File: src/rtl/seven_seg_scan.sv
`default_nettype none
// ============================================================================
// Module      : seven_seg_scan
// Description : Time-multiplexed driver for a 4-digit common-anode 7-segment
//               display. Scans one digit per divider tick, snapshots the BCD
//               digits once per frame so a frame never mixes two values,
//               blanks leading zeros and drives active-low anode, segment
//               and decimal-point lines from registers.
// Revision    : 1.0 - initial release
// ============================================================================
module seven_seg_scan #(
  parameter int CLK_HZ  = 100_000_000,
  parameter int SCAN_HZ = 1000
) (
  input  logic       clk,
  input  logic       reset,     // asynchronous, active-low
  input  logic [3:0] d0,
  input  logic [3:0] d1,
  input  logic [3:0] d2,
  input  logic [3:0] d3,
  input  logic [3:0] dp_en,
  input  logic       blank_en,
  output logic [3:0] an,
  output logic [6:0] seg,
  output logic       dp
);

  // --------------------------------------------------------------------------
  // Constants
  // --------------------------------------------------------------------------
  localparam int         DIV     = CLK_HZ / SCAN_HZ;
  localparam int         CW      = (DIV > 2) ? $clog2(DIV) : 1;
  localparam logic [CW-1:0] C_TERM   = CW'(DIV - 1);
  localparam logic [6:0]    C_SEG_OFF = 7'h7F;
  localparam logic [6:0]    C_SEG_DASH = 7'h3F;
  localparam logic [3:0]    C_AN_OFF  = 4'hF;

  // --------------------------------------------------------------------------
  // BCD to active-low segment pattern {g,f,e,d,c,b,a}; non-BCD shows a dash
  // --------------------------------------------------------------------------
  function automatic logic [6:0] f_decode(input logic [3:0] val);
    logic [6:0] pat;
    case (val)
      4'd0:    pat = 7'h40;
      4'd1:    pat = 7'h79;
      4'd2:    pat = 7'h24;
      4'd3:    pat = 7'h30;
      4'd4:    pat = 7'h19;
      4'd5:    pat = 7'h12;
      4'd6:    pat = 7'h02;
      4'd7:    pat = 7'h78;
      4'd8:    pat = 7'h00;
      4'd9:    pat = 7'h10;
      default: pat = C_SEG_DASH;
    endcase
    return pat;
  endfunction

  // --------------------------------------------------------------------------
  // State
  // --------------------------------------------------------------------------
  logic [CW-1:0] cnt_q;
  logic [1:0]    idx_q;

  // Digit 0 is only ever shown on the capture edge itself, taken straight
  // from the live inputs, so only digits 1..3 need a stored copy.
  logic [3:0]    snap_d1_q;
  logic [3:0]    snap_d2_q;
  logic [3:0]    snap_d3_q;
  logic [3:1]    snap_dp_q;
  logic          snap_blank_q;

  logic [3:0]    an_q;
  logic [6:0]    seg_q;
  logic          dp_q;

  // Next-state / combinational
  logic          tick;
  logic          wrap;
  logic [1:0]    idx_d;
  logic [3:0]    cur_dig;
  logic          cur_dp_en;
  logic          cur_blank;
  logic          zero3;
  logic          zero2;
  logic          zero1;
  logic [3:0]    an_d;
  logic [6:0]    seg_d;
  logic          dp_d;

  // Divider terminal count, next scan index and frame-wrap detection
  always_comb begin
    tick  = (cnt_q == C_TERM);
    idx_d = idx_q + 2'd1;
    wrap  = tick && (idx_q == 2'd3);
  end

  // Leading-zero detection on the frame snapshot (non-BCD counts as nonzero)
  always_comb begin
    zero3 = (snap_d3_q == 4'd0);
    zero2 = zero3 && (snap_d2_q == 4'd0);
    zero1 = zero2 && (snap_d1_q == 4'd0);
  end

  // Pick the digit, dp enable and blank flag for the digit about to be lit
  always_comb begin
    cur_dig   = 4'd0;
    cur_dp_en = 1'b0;
    cur_blank = 1'b0;
    case (idx_d)
      2'd0: begin
        cur_dig   = d0;
        cur_dp_en = dp_en[0];
        cur_blank = 1'b0;
      end
      2'd1: begin
        cur_dig   = snap_d1_q;
        cur_dp_en = snap_dp_q[1];
        cur_blank = snap_blank_q && zero1;
      end
      2'd2: begin
        cur_dig   = snap_d2_q;
        cur_dp_en = snap_dp_q[2];
        cur_blank = snap_blank_q && zero2;
      end
      default: begin
        cur_dig   = snap_d3_q;
        cur_dp_en = snap_dp_q[3];
        cur_blank = snap_blank_q && zero3;
      end
    endcase
  end

  // Output values for the next slot; a blanked digit keeps its anode active
  always_comb begin
    an_d  = ~(4'b0001 << idx_d);
    seg_d = cur_blank ? C_SEG_OFF : f_decode(cur_dig);
    dp_d  = ~cur_dp_en;
  end

  // Free-running scan divider producing one tick every DIV cycles
  always_ff @(posedge clk or negedge reset) begin
    if (!reset) begin
      cnt_q <= '0;
    end else if (tick) begin
      cnt_q <= '0;
    end else begin
      cnt_q <= cnt_q + 1'b1;
    end
  end

  // Scan index advances one digit per tick; reset value 3 makes the first
  // tick wrap to digit 0 and take a fresh snapshot
  always_ff @(posedge clk or negedge reset) begin
    if (!reset) begin
      idx_q <= 2'd3;
    end else if (tick) begin
      idx_q <= idx_d;
    end
  end

  // Frame snapshot, captured only when the scan wraps back to digit 0
  always_ff @(posedge clk or negedge reset) begin
    if (!reset) begin
      snap_d1_q    <= 4'd0;
      snap_d2_q    <= 4'd0;
      snap_d3_q    <= 4'd0;
      snap_dp_q    <= 3'd0;
      snap_blank_q <= 1'b0;
    end else if (wrap) begin
      snap_d1_q    <= d1;
      snap_d2_q    <= d2;
      snap_d3_q    <= d3;
      snap_dp_q    <= dp_en[3:1];
      snap_blank_q <= blank_en;
    end
  end

  // Registered display outputs, dark in reset and updated only on ticks
  always_ff @(posedge clk or negedge reset) begin
    if (!reset) begin
      an_q  <= C_AN_OFF;
      seg_q <= C_SEG_OFF;
      dp_q  <= 1'b1;
    end else if (tick) begin
      an_q  <= an_d;
      seg_q <= seg_d;
      dp_q  <= dp_d;
    end
  end

  assign an  = an_q;
  assign seg = seg_q;
  assign dp  = dp_q;

endmodule
`default_nettype wire

File: config.mk
export PLATFORM = asap7
export DESIGN_NAME = seven_seg_scan
export DESIGN_NICKNAME = d
export VERILOG_FILES = /design/src/rtl/seven_seg_scan.sv
export SDC_FILE = /design/constraint.sdc
export NUM_CORES = 1
export LEC_CHECK = 0
export ABC_AREA = 1
export BUFFER_PORTS_ARGS = -buffer_cell BUFx2_ASAP7_75t_R
export CAP_MARGIN = 5
export CORE_UTILIZATION = 50
export CORNER = TC
export CTS_BUF_LIST = BUFx16f_ASAP7_75t_R
export CTS_CLUSTER_SIZE = 10
export DETAILED_ROUTE_END_ITERATION = 12
export PLACE_DENSITY = 0.74
export SLEW_MARGIN = 20
export SYNTH_ARGS = -nofsm -noshare
export SYNTH_HDL_FRONTEND = slang
export SYNTH_SLANG_ARGS = --single-unit
File: constraint.sdc
# times in ps, capacitances in fF
create_clock -name clk -period 245 [get_ports clk]
set_input_delay 12.25 -clock clk [delete_from_list [all_inputs] [get_ports clk]]
set_output_delay 12.25 -clock clk [all_outputs]
set_load 1 [all_outputs]
File: asap7_excerpts/config.mk
# Some lines of asap7/config.mk
# The design's config.mk overrides what is set with ?=.
export DONT_USE_CELLS          = *x1p*_ASAP7* *xp*_ASAP7*
export DONT_USE_CELLS          += SDF* ICG*
export IO_PLACER_H             ?= M4
export IO_PLACER_V             ?= M5
export MIN_ROUTING_LAYER       ?= M2
export MIN_CLK_ROUTING_LAYER   ?= M4
export MAX_ROUTING_LAYER       ?= M7
File: asap7_excerpts/tech.lef
# Some lines of asap7/lef/asap7_tech_1x_201209.lef
LAYER M2
  TYPE ROUTING ;
  DIRECTION HORIZONTAL ;
  WIDTH 0.018 ;
  PITCH 0.045 0.036 ;
END M2
LAYER M3
  TYPE ROUTING ;
  DIRECTION VERTICAL ;
  PITCH 0.036 ;
  WIDTH 0.018 ;
END M3
LAYER M4
  TYPE ROUTING ;
  DIRECTION HORIZONTAL ;
  PITCH 0.048 ;
  WIDTH 0.024 ;
END M4
LAYER M5
  TYPE ROUTING ;
  DIRECTION VERTICAL ;
  PITCH 0.048 ;
  WIDTH 0.024 ;
END M5
LAYER M6
  TYPE ROUTING ;
  DIRECTION HORIZONTAL ;
  PITCH 0.064 ;
  WIDTH 0.032 ;
END M6
LAYER M7
  TYPE ROUTING ;
  DIRECTION VERTICAL ;
  PITCH 0.064 ;
  WIDTH 0.032 ;
  TYPE ROUTING ;
  DIRECTION VERTICAL ;
END M7
# Some lines of asap7/lef/asap7sc7p5t_28_R_1x_220121a.lef
SITE asap7sc7p5t
  CLASS CORE ;
  SIZE 0.054 BY 0.270 ;
END asap7sc7p5t
File: asap7_excerpts/setRC.tcl
# Some lines of asap7/setRC.tcl
# kohm/um and fF/um, for estimates until the routed wires are extracted.
set_layer_rc -layer M2 -resistance 4.62311E-02 -capacitance 1.84542E-01
set_layer_rc -layer M3 -resistance 3.63251E-02 -capacitance 1.53955E-01
set_layer_rc -layer M4 -resistance 2.03083E-02 -capacitance 1.89434E-01
set_layer_rc -layer M5 -resistance 1.93005E-02 -capacitance 1.71593E-01
set_layer_rc -layer M6 -resistance 1.18619E-02 -capacitance 1.76146E-01
set_layer_rc -layer M7 -resistance 1.25311E-02 -capacitance 1.47030E-01
set_wire_rc -signal -resistance 3.23151E-02 -capacitance 1.73323E-01
set_wire_rc -clock -resistance 5.13971E-02 -capacitance 1.44549E-01
File: asap7_excerpts/cells.lib
/* Excerpt of the cell library that the flow read, with its values unchanged. It holds, for a
   selection of cell families, the type with the most instances after synthesis (run 1). Some cells
   of the worst setup path after synthesis (run 1) are included. Some of that path's arcs have their
   delay table, with only the index points near the path's slews and loads. Of an arc's conditions,
   only those that set its delay on the path are kept. The other tables are samples, cut to their
   first index points. Units and nominal conditions, the same in each file, are given once.
   Everything else is left out. */
/* asap7/lib/NLDM/asap7sc7p5t_INVBUF_RVT_TT_nldm_220122.lib.gz */
library (asap7sc7p5t_INVBUF_RVT_TT_nldm_211120) {
  delay_model : table_lookup;
  capacitive_load_unit (1,ff);
  leakage_power_unit : "1pW";
  time_unit : "1ps";
  voltage_unit : "1V";
  input_threshold_pct_fall : 50;
  input_threshold_pct_rise : 50;
  nom_temperature : 25;
  nom_voltage : 0.7;
  output_threshold_pct_fall : 50;
  output_threshold_pct_rise : 50;
  slew_lower_threshold_pct_fall : 10;
  slew_lower_threshold_pct_rise : 10;
  slew_upper_threshold_pct_fall : 90;
  slew_upper_threshold_pct_rise : 90;
  operating_conditions (PVT_0P7V_25C) {
    process : 1;
    temperature : 25;
    voltage : 0.7;
  }
  lu_table_template (delay_template_7x7_x1) {
    variable_1 : input_net_transition;
    variable_2 : total_output_net_capacitance;
  }
  cell (BUFx3_ASAP7_75t_R) {
    area : 0.08748;
    pin (Y) {
      direction : output;
      function : "A";
      timing () {
        related_pin : "A";
        timing_sense : positive_unate;
        timing_type : combinational;
        cell_rise (delay_template_7x7_x1) {
          index_1 ("10, 20, 40, 80");
          index_2 ("5.76, 11.52, 23.04");
          values ( \
            "23.7218, 31.6066, 46.9681", \
            "26.961, 34.7612, 50.1283", \
            "32.3295, 40.228, 55.5787", \
            "39.5581, 47.4627, 62.842" \
          );
        }
      }
    }
    pin (A) {
      direction : input;
      capacitance : 0.62959;
    }
  }
  cell (INVx1_ASAP7_75t_R) {
    area : 0.04374;
    leakage_power () {
      value : 51.1588;
    }
    pin (Y) {
      direction : output;
      function : "!A";
    }
    pin (A) {
      direction : input;
      capacitance : 0.619928;
    }
  }
  cell (INVx2_ASAP7_75t_R) {
    area : 0.05832;
    pin (Y) {
      direction : output;
      function : "!A";
      timing () {
        related_pin : "A";
        timing_sense : negative_unate;
        timing_type : combinational;
        cell_rise (delay_template_7x7_x1) {
          index_1 ("40, 80");
          index_2 ("1.44, 2.88");
          values ( \
            "14.8689, 20.0835", \
            "20.0249, 27.2426" \
          );
        }
      }
    }
    pin (A) {
      direction : input;
      capacitance : 1.19281;
    }
  }
}
/* asap7/lib/NLDM/asap7sc7p5t_SEQ_RVT_TT_nldm_220123.lib */
library (asap7sc7p5t_SEQ_RVT_TT_nldm_220123) {
  lu_table_template (delay_template_7x7) {
    variable_1 : input_net_transition;
    variable_2 : total_output_net_capacitance;
  }
  power_lut_template (passive_power_template_7x1) {
    variable_1 : input_transition_time;
  }
  cell (DFFASRHQNx1_ASAP7_75t_R) {
    area : 0.37908;
    leakage_power () {
      value : 288.555;
    }
    pin (QN) {
      direction : output;
      function : "IQN";
      timing () {
        related_pin : "CLK";
        timing_sense : non_unate;
        timing_type : rising_edge;
        cell_fall (delay_template_7x7) {
          index_1 ("5, 10");
          index_2 ("1.44, 2.88, 5.76");
          values ( \
            "58.133, 67.2161, 80.6453", \
            "59.8579, 68.9454, 82.3745" \
          );
        }
      }
    }
    pin (CLK) {
      direction : input;
      capacitance : 0.462899;
      internal_power () {
        when : "(!D * !RESETN * !SETN * !QN)";
        rise_power (passive_power_template_7x1) {
          index_1 ("5, 10");
          values ( \
            "0.267014, 0.264108" \
          );
        }
      }
    }
    pin (D) {
      direction : input;
      capacitance : 0.561679;
    }
    pin (RESETN) {
      direction : input;
      capacitance : 0.73979;
    }
    pin (SETN) {
      direction : input;
      capacitance : 1.07945;
    }
    ff (IQN,IQNN) {
      clear : "!SETN";
      clocked_on : "CLK";
      next_state : "!D";
      preset : "!RESETN";
    }
  }
}
/* asap7/lib/NLDM/asap7sc7p5t_SIMPLE_RVT_TT_nldm_211120.lib.gz */
library (asap7sc7p5t_SIMPLE_RVT_TT_nldm_211120) {
  lu_table_template (delay_template_7x7_x1) {
    variable_1 : input_net_transition;
    variable_2 : total_output_net_capacitance;
  }
  power_lut_template (power_template_7x7_x1) {
    variable_1 : input_transition_time;
    variable_2 : total_output_net_capacitance;
  }
  cell (NAND2x1_ASAP7_75t_R) {
    area : 0.08748;
    leakage_power () {
      value : 91.2355;
    }
    pin (Y) {
      direction : output;
      function : "(!A) + (!B)";
      timing () {
        related_pin : "B";
        timing_sense : negative_unate;
        timing_type : combinational;
        cell_rise (delay_template_7x7_x1) {
          index_1 ("10, 20, 40");
          index_2 ("0.72, 1.44, 2.88");
          values ( \
            "10.162, 13.1686, 19.0423", \
            "13.3084, 16.7799, 22.6515", \
            "17.7759, 22.5123, 29.8862" \
          );
        }
      }
      internal_power () {
        related_pin : "B";
        rise_power (power_template_7x7_x1) {
          index_1 ("5, 10, 20");
          index_2 ("0.72, 1.44");
          values ( \
            "0.193895, 0.201608", \
            "0.186267, 0.19231", \
            "0.178721, 0.183319" \
          );
        }
      }
    }
    pin (A) {
      direction : input;
      capacitance : 0.990183;
    }
    pin (B) {
      direction : input;
      capacitance : 0.990331;
    }
  }
  cell (NOR2x1_ASAP7_75t_R) {
    area : 0.08748;
    pin (Y) {
      direction : output;
      function : "(!A * !B)";
      timing () {
        related_pin : "B";
        timing_sense : negative_unate;
        timing_type : combinational;
        cell_fall (delay_template_7x7_x1) {
          index_1 ("5, 10, 20, 40, 80");
          index_2 ("1.44, 2.88");
          values ( \
            "9.9339, 14.7059", \
            "11.5417, 16.4448", \
            "14.8341, 19.867", \
            "19.5744, 26.2043", \
            "25.9605, 35.1044" \
          );
        }
      }
    }
    pin (A) {
      direction : input;
      capacitance : 1.00136;
    }
    pin (B) {
      direction : input;
      capacitance : 1.01718;
    }
  }
  cell (XOR2x2_ASAP7_75t_R) {
    area : 0.16038;
    pin (Y) {
      direction : output;
      function : "(A * !B) + (!A * B)";
      timing () {
        related_pin : "A";
        timing_sense : negative_unate;
        timing_type : combinational;
        when : "B";
        cell_rise (delay_template_7x7_x1) {
          index_1 ("20, 40");
          index_2 ("1.44, 2.88");
          values ( \
            "37.0541, 40.8184", \
            "42.2355, 46.0374" \
          );
        }
      }
    }
    pin (A) {
      direction : input;
      capacitance : 0.920837;
    }
    pin (B) {
      direction : input;
      capacitance : 0.972031;
    }
  }
}
## Cells and area after synthesis (run 1), for the excerpt's cell types

Instances and area:

| library cell | count | total area (um^2) |
|---|---|---|
| INVx1 | 52 | 2.274 |
| NAND2x1 | 48 | 4.199 |
| DFFASRHQNx1 | 47 | 17.817 |
| NOR2x1 | 20 | 1.750 |
| XOR2x2 | 10 | 1.604 |
| INVx2 | 3 | 0.175 |
| BUFx3 | 2 | 0.175 |
| other types (25) | 144 | 18.444 |
| all cells | 326 | 46.437 |

## Cell delays on the worst setup path before layout (run 1)

Ideal clock, no wire load.

- Path type: reg-to-reg
- Launch clock arrival: 0.0 ps

Arcs:

| library cell | pins | edges | input transition (ps) | output load (fF) | cell delay (ps) | arrival at the output (ps) |
|---|---|---|---|---|---|---|
| DFFASRHQNx1 | CLK to QN | rise to fall | 0.0 | 4.25 | 71.9 | 71.9 |
| INVx2 | A to Y | fall to rise | 46.9 | 1.58 | 16.3 | 88.2 |
| NOR2x1 | B to Y | rise to fall | 18.5 | 2.20 | 17.0 | 105.2 |
| NAND2x1 | B to Y | fall to rise | 23.7 | 1.18 | 16.5 | 121.7 |
| NOR3x1 | C to Y | rise to fall | 17.9 | 3.66 | 26.3 | 148.0 |
| NAND2x2 | B to Y | fall to rise | 35.6 | 3.76 | 23.6 | 171.5 |
| BUFx3 | A to Y | rise to rise | 29.0 | 6.29 | 30.1 | 201.6 |
| NOR2x1 | B to Y | rise to fall | 22.8 | 1.97 | 17.5 | 219.1 |
| XOR2x2 | A to Y | fall to rise | 20.8 | 0.56 | 35.0 | 254.1 |

- Arrival: 254.1 ps
- Required time: 226.1 ps
- Slack: -28.0 ps

==> results of run 1 <==
registers in the layout (all words and copies together) (netlist names):
signal        flops
dp                1
an                4
cnt_q            17
idx_q             2
snap_blank_q      1
snap_dp_q         3
snap_d2_q         4
snap_d3_q         4
snap_d1_q         4
seg               7
kinds of logic after synthesis:
family                    after synthesis  synth area share [%]
and+or+nand+nor                       150                  36.7
AOI/OAI and AO/OA                      50                  12.3
DFF                                    47                  38.4
buffers and inverters                  68                  9.04
other                                   1                0.0942
xor gates and xnor gates               10                  3.45
cell type report:
type / instances / area (sq um) / area share (%)
Tap cell: 70 / 2.04 / 3.16
Inverter: 57 / 2.62 / 4.06
Sequential cell: 47 / 17.8 / 27.6
Clock buffer: 5 / 1.60 / 2.48
Multi-Input combinational cell: 211 / 26.5 / 41.0
Tie cell: 47 / 2.06 / 3.18
Clock inverter: 3 / 0.292 / 0.452
Timing Repair Buffer: 128 / 11.7 / 18.1
synthesized netlist by cell type, types with 5 or more instances:
cell type,count
AND2x2,17
AND3x1,10
AO21x1,9
AOI21x1,12
BUFx6f,5
DFFASRHQNx1,47
INVx1,52
NAND2x1,48
NAND2x2,6
NAND3x1,24
NOR2x1,20
NOR2x2,8
NOR3x1,10
OAI21x1,20
XOR2x2,10
routing by layer:
| metal | vias up | wire length [um] |
|---|---|---|
| M7 | - | 0 |
| M6 | 0 | 0 |
| M5 | 0 | 18 |
| M4 | 18 | 62 |
| M3 | 163 | 495 |
| M2 | 1798 | 313 |
| M1 | 1300 | - |
metrics by stage:
stage	power [mW]	utilization, %	area [sq um]	setup slack [ps]
after floorplan	0.172	-	48.9	-19.7
after global placement	0.185	63.5	57.3	-31.6
after CTS	0.434	70.0	63.3	-21.8
after global routing	0.444	71.5	64.6	-33.0
after detailed placement	0.185	63.5	57.3	-36.6
final	0.433	71.5	64.6	-24.0
worst max-delay path, delay by kind of cell (launching register included):
family | cells | cell delay (ps)
simple gates | 3 | 55
compound gates | 3 | 46
buf+inv | 4 | 81
flops | 1 | 65
cells in the final DEF (no fill, tap or decap), drive strengths merged, types with 3 or more instances in the layout:
cell / synthesis / final
AND3: 10 / 10
NAND2: 54 / 55
NOR2: 28 / 28
OAI22: 3 / 3
NOR3: 12 / 12
XOR2: 10 / 10
AND2: 17 / 17
OA21: 4 / 4
INV: 57 / 60
OAI21: 20 / 20
DFFASRHQN: 47 / 47
TIEHI: 1 / 47
AO21: 9 / 9
NAND3: 25 / 25
BUF: 11 / 133
AOI21: 12 / 12
worst min-delay path by stage:
| stage | startpoint | to | slack (ps) | cells after the start |
|---|---|---|---|---|
| 5_1_grt | d2[1] | snap_d2_q[1] | 9 | 4 |
| 4_1_cts | reset | snap_d3_q[3] | 11 | 2 |
| 3_3_place_gp | reset | cnt_q[10] | 38 | 1 |
| 2_1_floorplan | reset | an[0] | -14 | 0 |
| 6_report | d2[1] | snap_d2_q[1] | 9 | 4 |
| 3_5_place_dp | reset | cnt_q[9] | 39 | 1 |
power by group:
part	internal [mW]	switching, mW
Combinational	0.00888	0.0156
Sequential	0.163	0
Clock	0.149	0.0970
repair_timing:
action | CTS | global route
hold buffers | 17 | 0
pin swaps | 23 | 26
gates cloned | 3 | 0
setup buffers | 13 | 4
endpoints found under the hold margin | 25 | 0
resized for setup | 22 | 12
setup endpoints to repair | 37 | 40
==> impl_results.md, run 1 <==
- Initial cell density of the core: 51.4%
- Setup TNS: -396 ps
- Most Crowded Layer GR: M3
- Syn_area_per_cell: 0.142 sq um
- Status: complete, but fails checks
- CP peak stage delay: 65 ps
- Yosys reg bits: 47
- IO Count: 35
- Crit Reg-Reg Startpoint: idx_q[0]
- Vias in the first global route: 3298
- Worst path cell trace: BUFx3 > NOR2x2 > BUFx6f > INVx4 > OAI22x1 > NOR2x2 > BUFx6f > AOI21x1 > NAND2x1 > AOI21x1
- CP Class: reg2reg
- Ys async rst share: 100%
- Worst VDD drop: 3.32 mV
- Critical Path Start: idx_q[0]
- WL/cell: 1.57 um
- Worst setup margin: -24.0 ps
- M2 Resource Use GR: 18.1%
- CTS buffer count: 5
- Final setup viols: 36
- Post-synthesis sequential area ratio: 38.4%
- Fraction of layout instances using a drive strength above 1: 42.2%
- F_max: 3.72 GHz
- CTS tree: done
- Pwr/cell area: 6710 nW/um^2
- Latest clock arrival within the worst-skew pair: 41 ps
- Failing checks: setup timing
- Worst hold path type: in2reg
- DIE AREA: 135 sq um
- Avg Vias per Cell: 5.77
- H-tree levels: 2
- Area grow syn2layout: 39.1%
- R2R depth: 10
- Top-area cell type share of the netlist area: 38.4%
- Number of DRC markers in iteration 0: 53
- DRT antenna net count: 0
- Critical path data required time: 266 ps
- CP arrival: 290 ps
- Global-route wire length before repair: 1510 um
- Leakage power: 66.0 nW
- Core ar.: 90.3 sq um
- DRT Pass-1 Iters: 3
- Port buffer count: 34
- GRT Overall Usage: 8.43%
- Num rows: 35
- Die width: 11.6 um
- Flop-to-flop setup slack: -24 ps
- Inst Count DP: 525
- DP Wirelength: 629 um
- Startpoint types: flop
- Post-Syn Area: 46.4 sq um
- Nature of the critical path endpoint: flop
- Final Critical Period: 269 ps
- Clock Pin Slew Worst Setup and Hold Paths: 13 ps
- Max Buffers Root-to-Sink: 2
- Total congestion overflow: 0
- Critical path fanouts, max: 6
- Final Non-Filler Cells: 568
- M3 Usage GRT: 19.4%
- Slowest cell on crit path: DFFASRHQNx1
- Routed vias: 3279
- CTS Sinks: 47
- Final-stage net count: 520
- Yosys Warn Count: 1
- Post-Synthesis Cells: 326
- Largest net degree at the start of global routing: 26
- Antenna Cells: 0
- Actual slew at the worst max-slew pin: 142 ps
- Worst Skew: 3.06 ps
- Worst hold slack: 8.80 ps
- Reg2reg end: seg[3]
- Synth Flop Type: DFFASRHQNx1
- Synth area leader: DFFASRHQNx1
- RSZ-0062 raised after global routing: true
- Slew Limit Fails: 0
- DR DRC count: 0
- Fill cells: 423
- Routability cong.: 0.516
- Synth top area cells: DFFASRHQNx1, NAND2x1, NAND3x1, OAI21x1, INVx1
- Die Span Y: 11.6 um
- CP endpoint: seg[3]
- Max Cap Viol: 0
- Final wirelength: 890 um
- Slew headroom: 55.6%
- Netlist cell types: 32
- Grt M4 use: 1.51%
- Fin crit share: 110%
- Clk root buf: BUFx16f
- Final Hold Fails: 0
(Power assumes the default switching activity.)
==> run 2, diff against run 1 <==
--- a/config.mk
+++ b/config.mk
@@ -6,7 +6,7 @@
 export NUM_CORES = 1
 export LEC_CHECK = 0
 export ABC_AREA = 1
-export BUFFER_PORTS_ARGS = -buffer_cell BUFx2_ASAP7_75t_R
+export BUFFER_PORTS_ARGS = -buffer_cell BUFx4_ASAP7_75t_R
 export CAP_MARGIN = 5
 export CORE_UTILIZATION = 50
 export CORNER = TC
==> run 2 against run 1 <==
Largest cell class unchanged. Sequential power barely moved. Final cell count shrank 1.4%. Critical endpoint unchanged. Power rose by 0.29%. Worst setup slack better by 5.8 ps. Largest power group unchanged. Design area is 2.8% higher. Die area unchanged. Combinational power up 6%. The flow still finishes with violations (setup timing). Via count fell by 3.5%.
==> impl_results.md, run 2 (synthesized netlist as in run 1, its figures left out) <==
- Flop-to-flop setup slack: -18 ps
- Grt M4 use: 1.98%
- Die Span Y: 11.6 um
- Critical path fanouts, max: 7
- Status: complete, but fails checks
- GRT Overall Usage: 8.16%
- Failing checks: setup timing
- CTS Sinks: 47
- Worst VDD drop: 3.76 mV
- Fraction of layout instances using a drive strength above 1: 42.9%
- RSZ-0062 raised after global routing: true
- CP endpoint: seg[3]
- Critical path data required time: 266 ps
- Slew headroom: 56.5%
- Final Critical Period: 263 ps
- Clock Pin Slew Worst Setup and Hold Paths: 14 ps
- Reg2reg end: seg[3]
- DP Wirelength: 616 um
- Setup TNS: -349 ps
- M2 Resource Use GR: 17.6%
- CTS tree: done
- Routability cong.: 0.534
- Max reg flops: 17
- DR DRC count: 0
- Total congestion overflow: 0
- Final wirelength: 845 um
- Final Hold Fails: 0
- Critical Path Start: idx_q[0]
- Core ar.: 90.3 sq um
- Worst setup margin: -18.1 ps
- Leakage power: 69.7 nW
- Antenna Cells: 0
- Max Buffers Root-to-Sink: 2
- Num rows: 35
- F_max: 3.80 GHz
- Largest net degree at the start of global routing: 48
- DIE AREA: 135 sq um
- Slowest cell on crit path: DFFASRHQNx1
- DRT Pass-1 Iters: 3
- Fin crit share: 107%
- R2R depth: 8
- IO Count: 35
- Number of DRC markers in iteration 0: 70
- Startpoint types: flop
- Vias in the first global route: 3137
- Final setup viols: 36
- CP Class: reg2reg
- Max Cap Viol: 0
- Most flops, register: cnt_q
- Latest clock arrival within the worst-skew pair: 42 ps
- Nature of the critical path endpoint: flop
- DRT antenna net count: 0
- CTS buffer count: 5
- Area grow syn2layout: 43.0%
- Initial cell density of the core: 51.4%
- CP arrival: 285 ps
- Worst path cell trace: BUFx3 > NOR2x2 > NAND2x1 > NAND2x1 > NOR2x2 > AOI21x1 > NOR3x2 > AOI21x1
- Core Util, Final: 73.5%
- CP peak stage delay: 64 ps
- Most common cell after layout, fill and taps aside: BUFx3
- H-tree levels: 2
- Worst hold path type: in2reg
- Crit Reg-Reg Startpoint: idx_q[0]
- Fill cells: 427
- Clk root buf: BUFx16f
- Avg Vias per Cell: 5.65
- Die width: 11.6 um
- M3 Usage GRT: 17.8%
- Routed vias: 3163
- Slew Limit Fails: 0
- Most frequent cells in the layout: BUFx3, INVx1, DFFASRHQNx1, TIEHIx1, NAND2x1
- Pwr/cell area: 6540 nW/um^2
- WL/cell: 1.51 um
- Port buffer count: 34
- Global-route wire length before repair: 1430 um
- Actual slew at the worst max-slew pin: 139 ps
- Most Crowded Layer GR: M3
- Worst Skew: 3.42 ps
- Final-stage net count: 512
[run 2: cell count changes in the layout (fill, tap and decap cells not counted), sizes merged]
| cell | delta |
|---|---|
| BUF | -7 |
| CKINVDC | +1 |
| INV | -1 |
| NAND2 | -1 |
[run 2: repair_timing]
item	CTS	global route
setup buffers	12	2
setup endpoints to repair	37	39
hold endpoints to repair	34	3
pin swaps	47	25
cloned	1	0
hold buffers	6	3
resized for setup	31	13
[run 2: where the power goes]
part           internal, mW  switching, mW
sequential            0.163              0
clock                 0.148         0.0976
combinational        0.0101         0.0159
[run 2: stage by stage]
step / instances / cell area (sq um) / hold WS (ps) / worst slack, ps / total power [mW]
2_1_floorplan: 372 / 48.9 / -14.4 / -19.7 / 0.172
3_3_place_gp: 528 / 58.8 / 41.0 / -33.7 / 0.188
3_5_place_dp: 528 / 58.8 / 40.9 / -41.9 / 0.188
4_1_cts: 555 / 64.7 / 0.422 / -16.8 / 0.435
5_1_grt: 560 / 66.4 / 0.650 / -30.5 / 0.446
6_report: 560 / 66.4 / 1.64 / -18.1 / 0.435
[run 2: worst min-delay path by stage]
stage	startpoint	end	slack, ps	depth (start not counted)
2_1_floorplan	reset	an[0]	-14	0
3_3_place_gp	reset	cnt_q[10]	41	1
3_5_place_dp	reset	cnt_q[11]	41	1
4_1_cts	dp_en[1]	snap_dp_q[1]	0.4	3
5_1_grt	d1[0]	snap_d1_q[0]	0.7	3
6_report	d1[2]	snap_d1_q[2]	2	3
[run 2: layout make-up]
cell class	count	area [sq um]	area share, %
Clock buffer	5	1.60	2.41
Clock inverter	3	0.481	0.724
Inverter	57	2.65	4.00
Multi-Input combinational cell	210	27.1	40.7
Sequential cell	47	17.8	26.8
Tap cell	70	2.04	3.07
Tie cell	47	2.06	3.10
Timing Repair Buffer	121	12.7	19.1
[run 2: critical path, delay by kind of cell (launching register included)]
| family | cells | cell delay (ps) |
|---|---|---|
| buffers and inverters | 1 | 28 |
| DFF | 1 | 64 |
| AOI/OAI and AO/OA | 2 | 41 |
| and+or+nand+nor | 5 | 107 |
[run 2: routing by layer]
metal  vias up  wire length (um)
M2        1728               297
M5           0                22
M6           0                 0
M1        1277                 -
M4          20                59
M3         138               466
M7           -                 0
==> run 3, diff against run 2 <==
--- a/config.mk
+++ b/config.mk
@@ -6,8 +6,9 @@
 export NUM_CORES = 1
 export LEC_CHECK = 0
 export ABC_AREA = 1
-export BUFFER_PORTS_ARGS = -buffer_cell BUFx4_ASAP7_75t_R
+export BUFFER_PORTS_ARGS = -buffer_cell BUFx2_ASAP7_75t_R
 export CAP_MARGIN = 5
+export CORE_ASPECT_RATIO = 1.4
 export CORE_UTILIZATION = 50
 export CORNER = TC
 export CTS_BUF_LIST = BUFx16f_ASAP7_75t_R
==> run 3 against run 2 <==
The flow still finishes with violations (setup timing). Non-clock buffer count rose by 11. Power fell by 2.8%. First-iteration DRC count fell by 37%. Largest cell class unchanged.
==> impl_results.md, run 3 (synthesized netlist as in run 1, its figures left out) <==
- CP Class: reg2reg
- Initial cell density of the core: 51.8%
- Fraction of layout instances using a drive strength above 1: 44.3%
- DIE AREA: 136 sq um
- Core ar.: 89.7 sq um
- Setup TNS: -325 ps
- DP Wirelength: 631 um
- Worst setup margin: -22.4 ps
- Failing checks: setup timing
- Inst Count DP: 537
- Port buffer count: 34
- Final Critical Period: 267 ps
- Worst path cell trace: BUFx6f > BUFx3 > NAND3x1 > NAND2x1 > NOR2x1 > INVx1 > AOI21x1 > NAND2x1 > AOI21x1
- CP delay by family, top: buffers and inverters
- Routability cong.: 0.533
- Worst hold path depth: 3
- Pwr/cell area: 6350 nW/um^2
- Post-place instance area: 57.7 sq um
- RSZ-0062 raised after global routing: true
- Antenna Cells: 0
- Most flops, register: cnt_q
- F_max: 3.74 GHz
- DRT M2 WL: 288 um
- CTS buffer count: 5
- CP arrival: 289 ps
- Final setup viols: 35
- Worst Skew: 2.69 ps
- Total congestion overflow: 0
- Max Buffers Root-to-Sink: 2
- WL M3: 500 um
- Routed vias: 3199
- Final-stage net count: 523
- Die Span Y: 13.4 um
- Most frequent cells in the layout: BUFx3, INVx1, BUFx2
- Crit Reg-Reg Startpoint: idx_q[1]
- Most common cell after layout, fill and taps aside: BUFx3
- Actual slew at the worst max-slew pin: 152 ps
- Slew Limit Fails: 0
- HP Start: dp_en[3]
- Max reg flops: 17
- Worst hold slack: 0.148 ps
- Reg2reg end: seg[3]
- M4 wire length: 49 um
- Number of DRC markers in iteration 0: 44
- WHS Endpoint: snap_dp_q[3]
- Fin area: 66.5 sq um
- Critical path fanouts, max: 7
- Clk root buf: BUFx16f
- CTS Sinks: 47
- Final wirelength: 863 um
- GRT Overall Usage: 8.32%
- Nature of the critical path endpoint: flop
- DRT antenna net count: 0
- Slew headroom: 52.6%
- Levels on crit path: 9
- Num rows: 41
- Flop-to-flop setup slack: -22 ps
- DRT Pass-1 Iters: 4
- Die width: 10.1 um
- Global-route wire length before repair: 1460 um
- Status: complete, but fails checks
- Slowest cell on crit path: DFFASRHQNx1
- Area grow syn2layout: 43.3%
- Startpoint types: flop
- R2R depth: 9
- Worst hold path type: in2reg
- Avg Vias per Cell: 5.49
- Leakage power: 68.2 nW
- Uppermost layer routed: M5
- Max Cap Viol: 0
- Final Hold Fails: 0
- Final Non-Filler Cells: 583
- CP peak stage delay: 75 ps
- Critical path data required time: 267 ps
- Vias in the first global route: 3226
- Largest net degree at the start of global routing: 30
- IO Count: 35
- Clock Pin Slew Worst Setup and Hold Paths: 11 ps
- Latest clock arrival within the worst-skew pair: 41 ps
- Fin crit share: 109%
- Worst VDD drop: 4.67 mV
- CTS tree: done
- Buffers & Inverters on Critical Path: 3
- WL/cell: 1.48 um
- DR DRC count: 0
- H-tree levels: 2
## run 3: what timing repair did
action,CTS,global route
endpoints found under the setup margin,37,39
pin swaps,30,42
setup buffers,16,4
gates cloned,2,0
endpoints found under the hold margin,26,0
hold buffers,16,0
gates resized for setup,30,24
## run 3: power breakdown
part,switching (mW),internal [mW]
Sequential,0,0.163
Combinational,0.0163,0.00868
Clock,0.0894,0.145
## run 3: cell type report
cell class | instances | area, sq um
well taps | 82 | 2.39
clock buffers | 5 | 1.60
multi-input cells | 210 | 27.4
repair buffers | 132 | 12.4
flip-flops and latches | 47 | 17.8
tie cells | 47 | 2.06
fillers | 415 | 23.1
inverters | 57 | 2.68
clock inverters | 3 | 0.190
## run 3: through the flow
| step | util [%] | setup slack (ps) | power, mW |
|---|---|---|---|
| after floorplan | - | -19.7 | 0.172 |
| after global placement | 64.4 | -28.3 | 0.185 |
| after detailed placement | 64.4 | -36.7 | 0.185 |
| after CTS | 71.4 | -22.6 | 0.421 |
| after global routing | 74.2 | -31.8 | 0.432 |
| final | 74.2 | -22.4 | 0.422 |
## run 3: worst register-to-register path: cells and delay by family, from the launching register on
kind	cells	stage delay (ps)
compound gates	2	35
buf+inv	3	78
flops	1	75
simple gates	4	62
## run 3: metal layers
layer  up-vias  global-route usage, %
M7           -                      0
M6           0                      0
M5           0                   2.40
M4          18                   2.30
M3         128                   19.2
M2        1756                   16.2
M1        1297                      -
## run 3: how the worst max path moves through the flow
stage                         from  endpoint  slack (ps)
after detailed placement  idx_q[1]    seg[5]         -37
after global routing      idx_q[1]    seg[3]         -32
final                     idx_q[1]    seg[3]         -22
after floorplan           cnt_q[8]  idx_q[1]         -20
after CTS                 idx_q[1]    seg[3]         -23
after global placement    idx_q[1]    seg[4]         -28
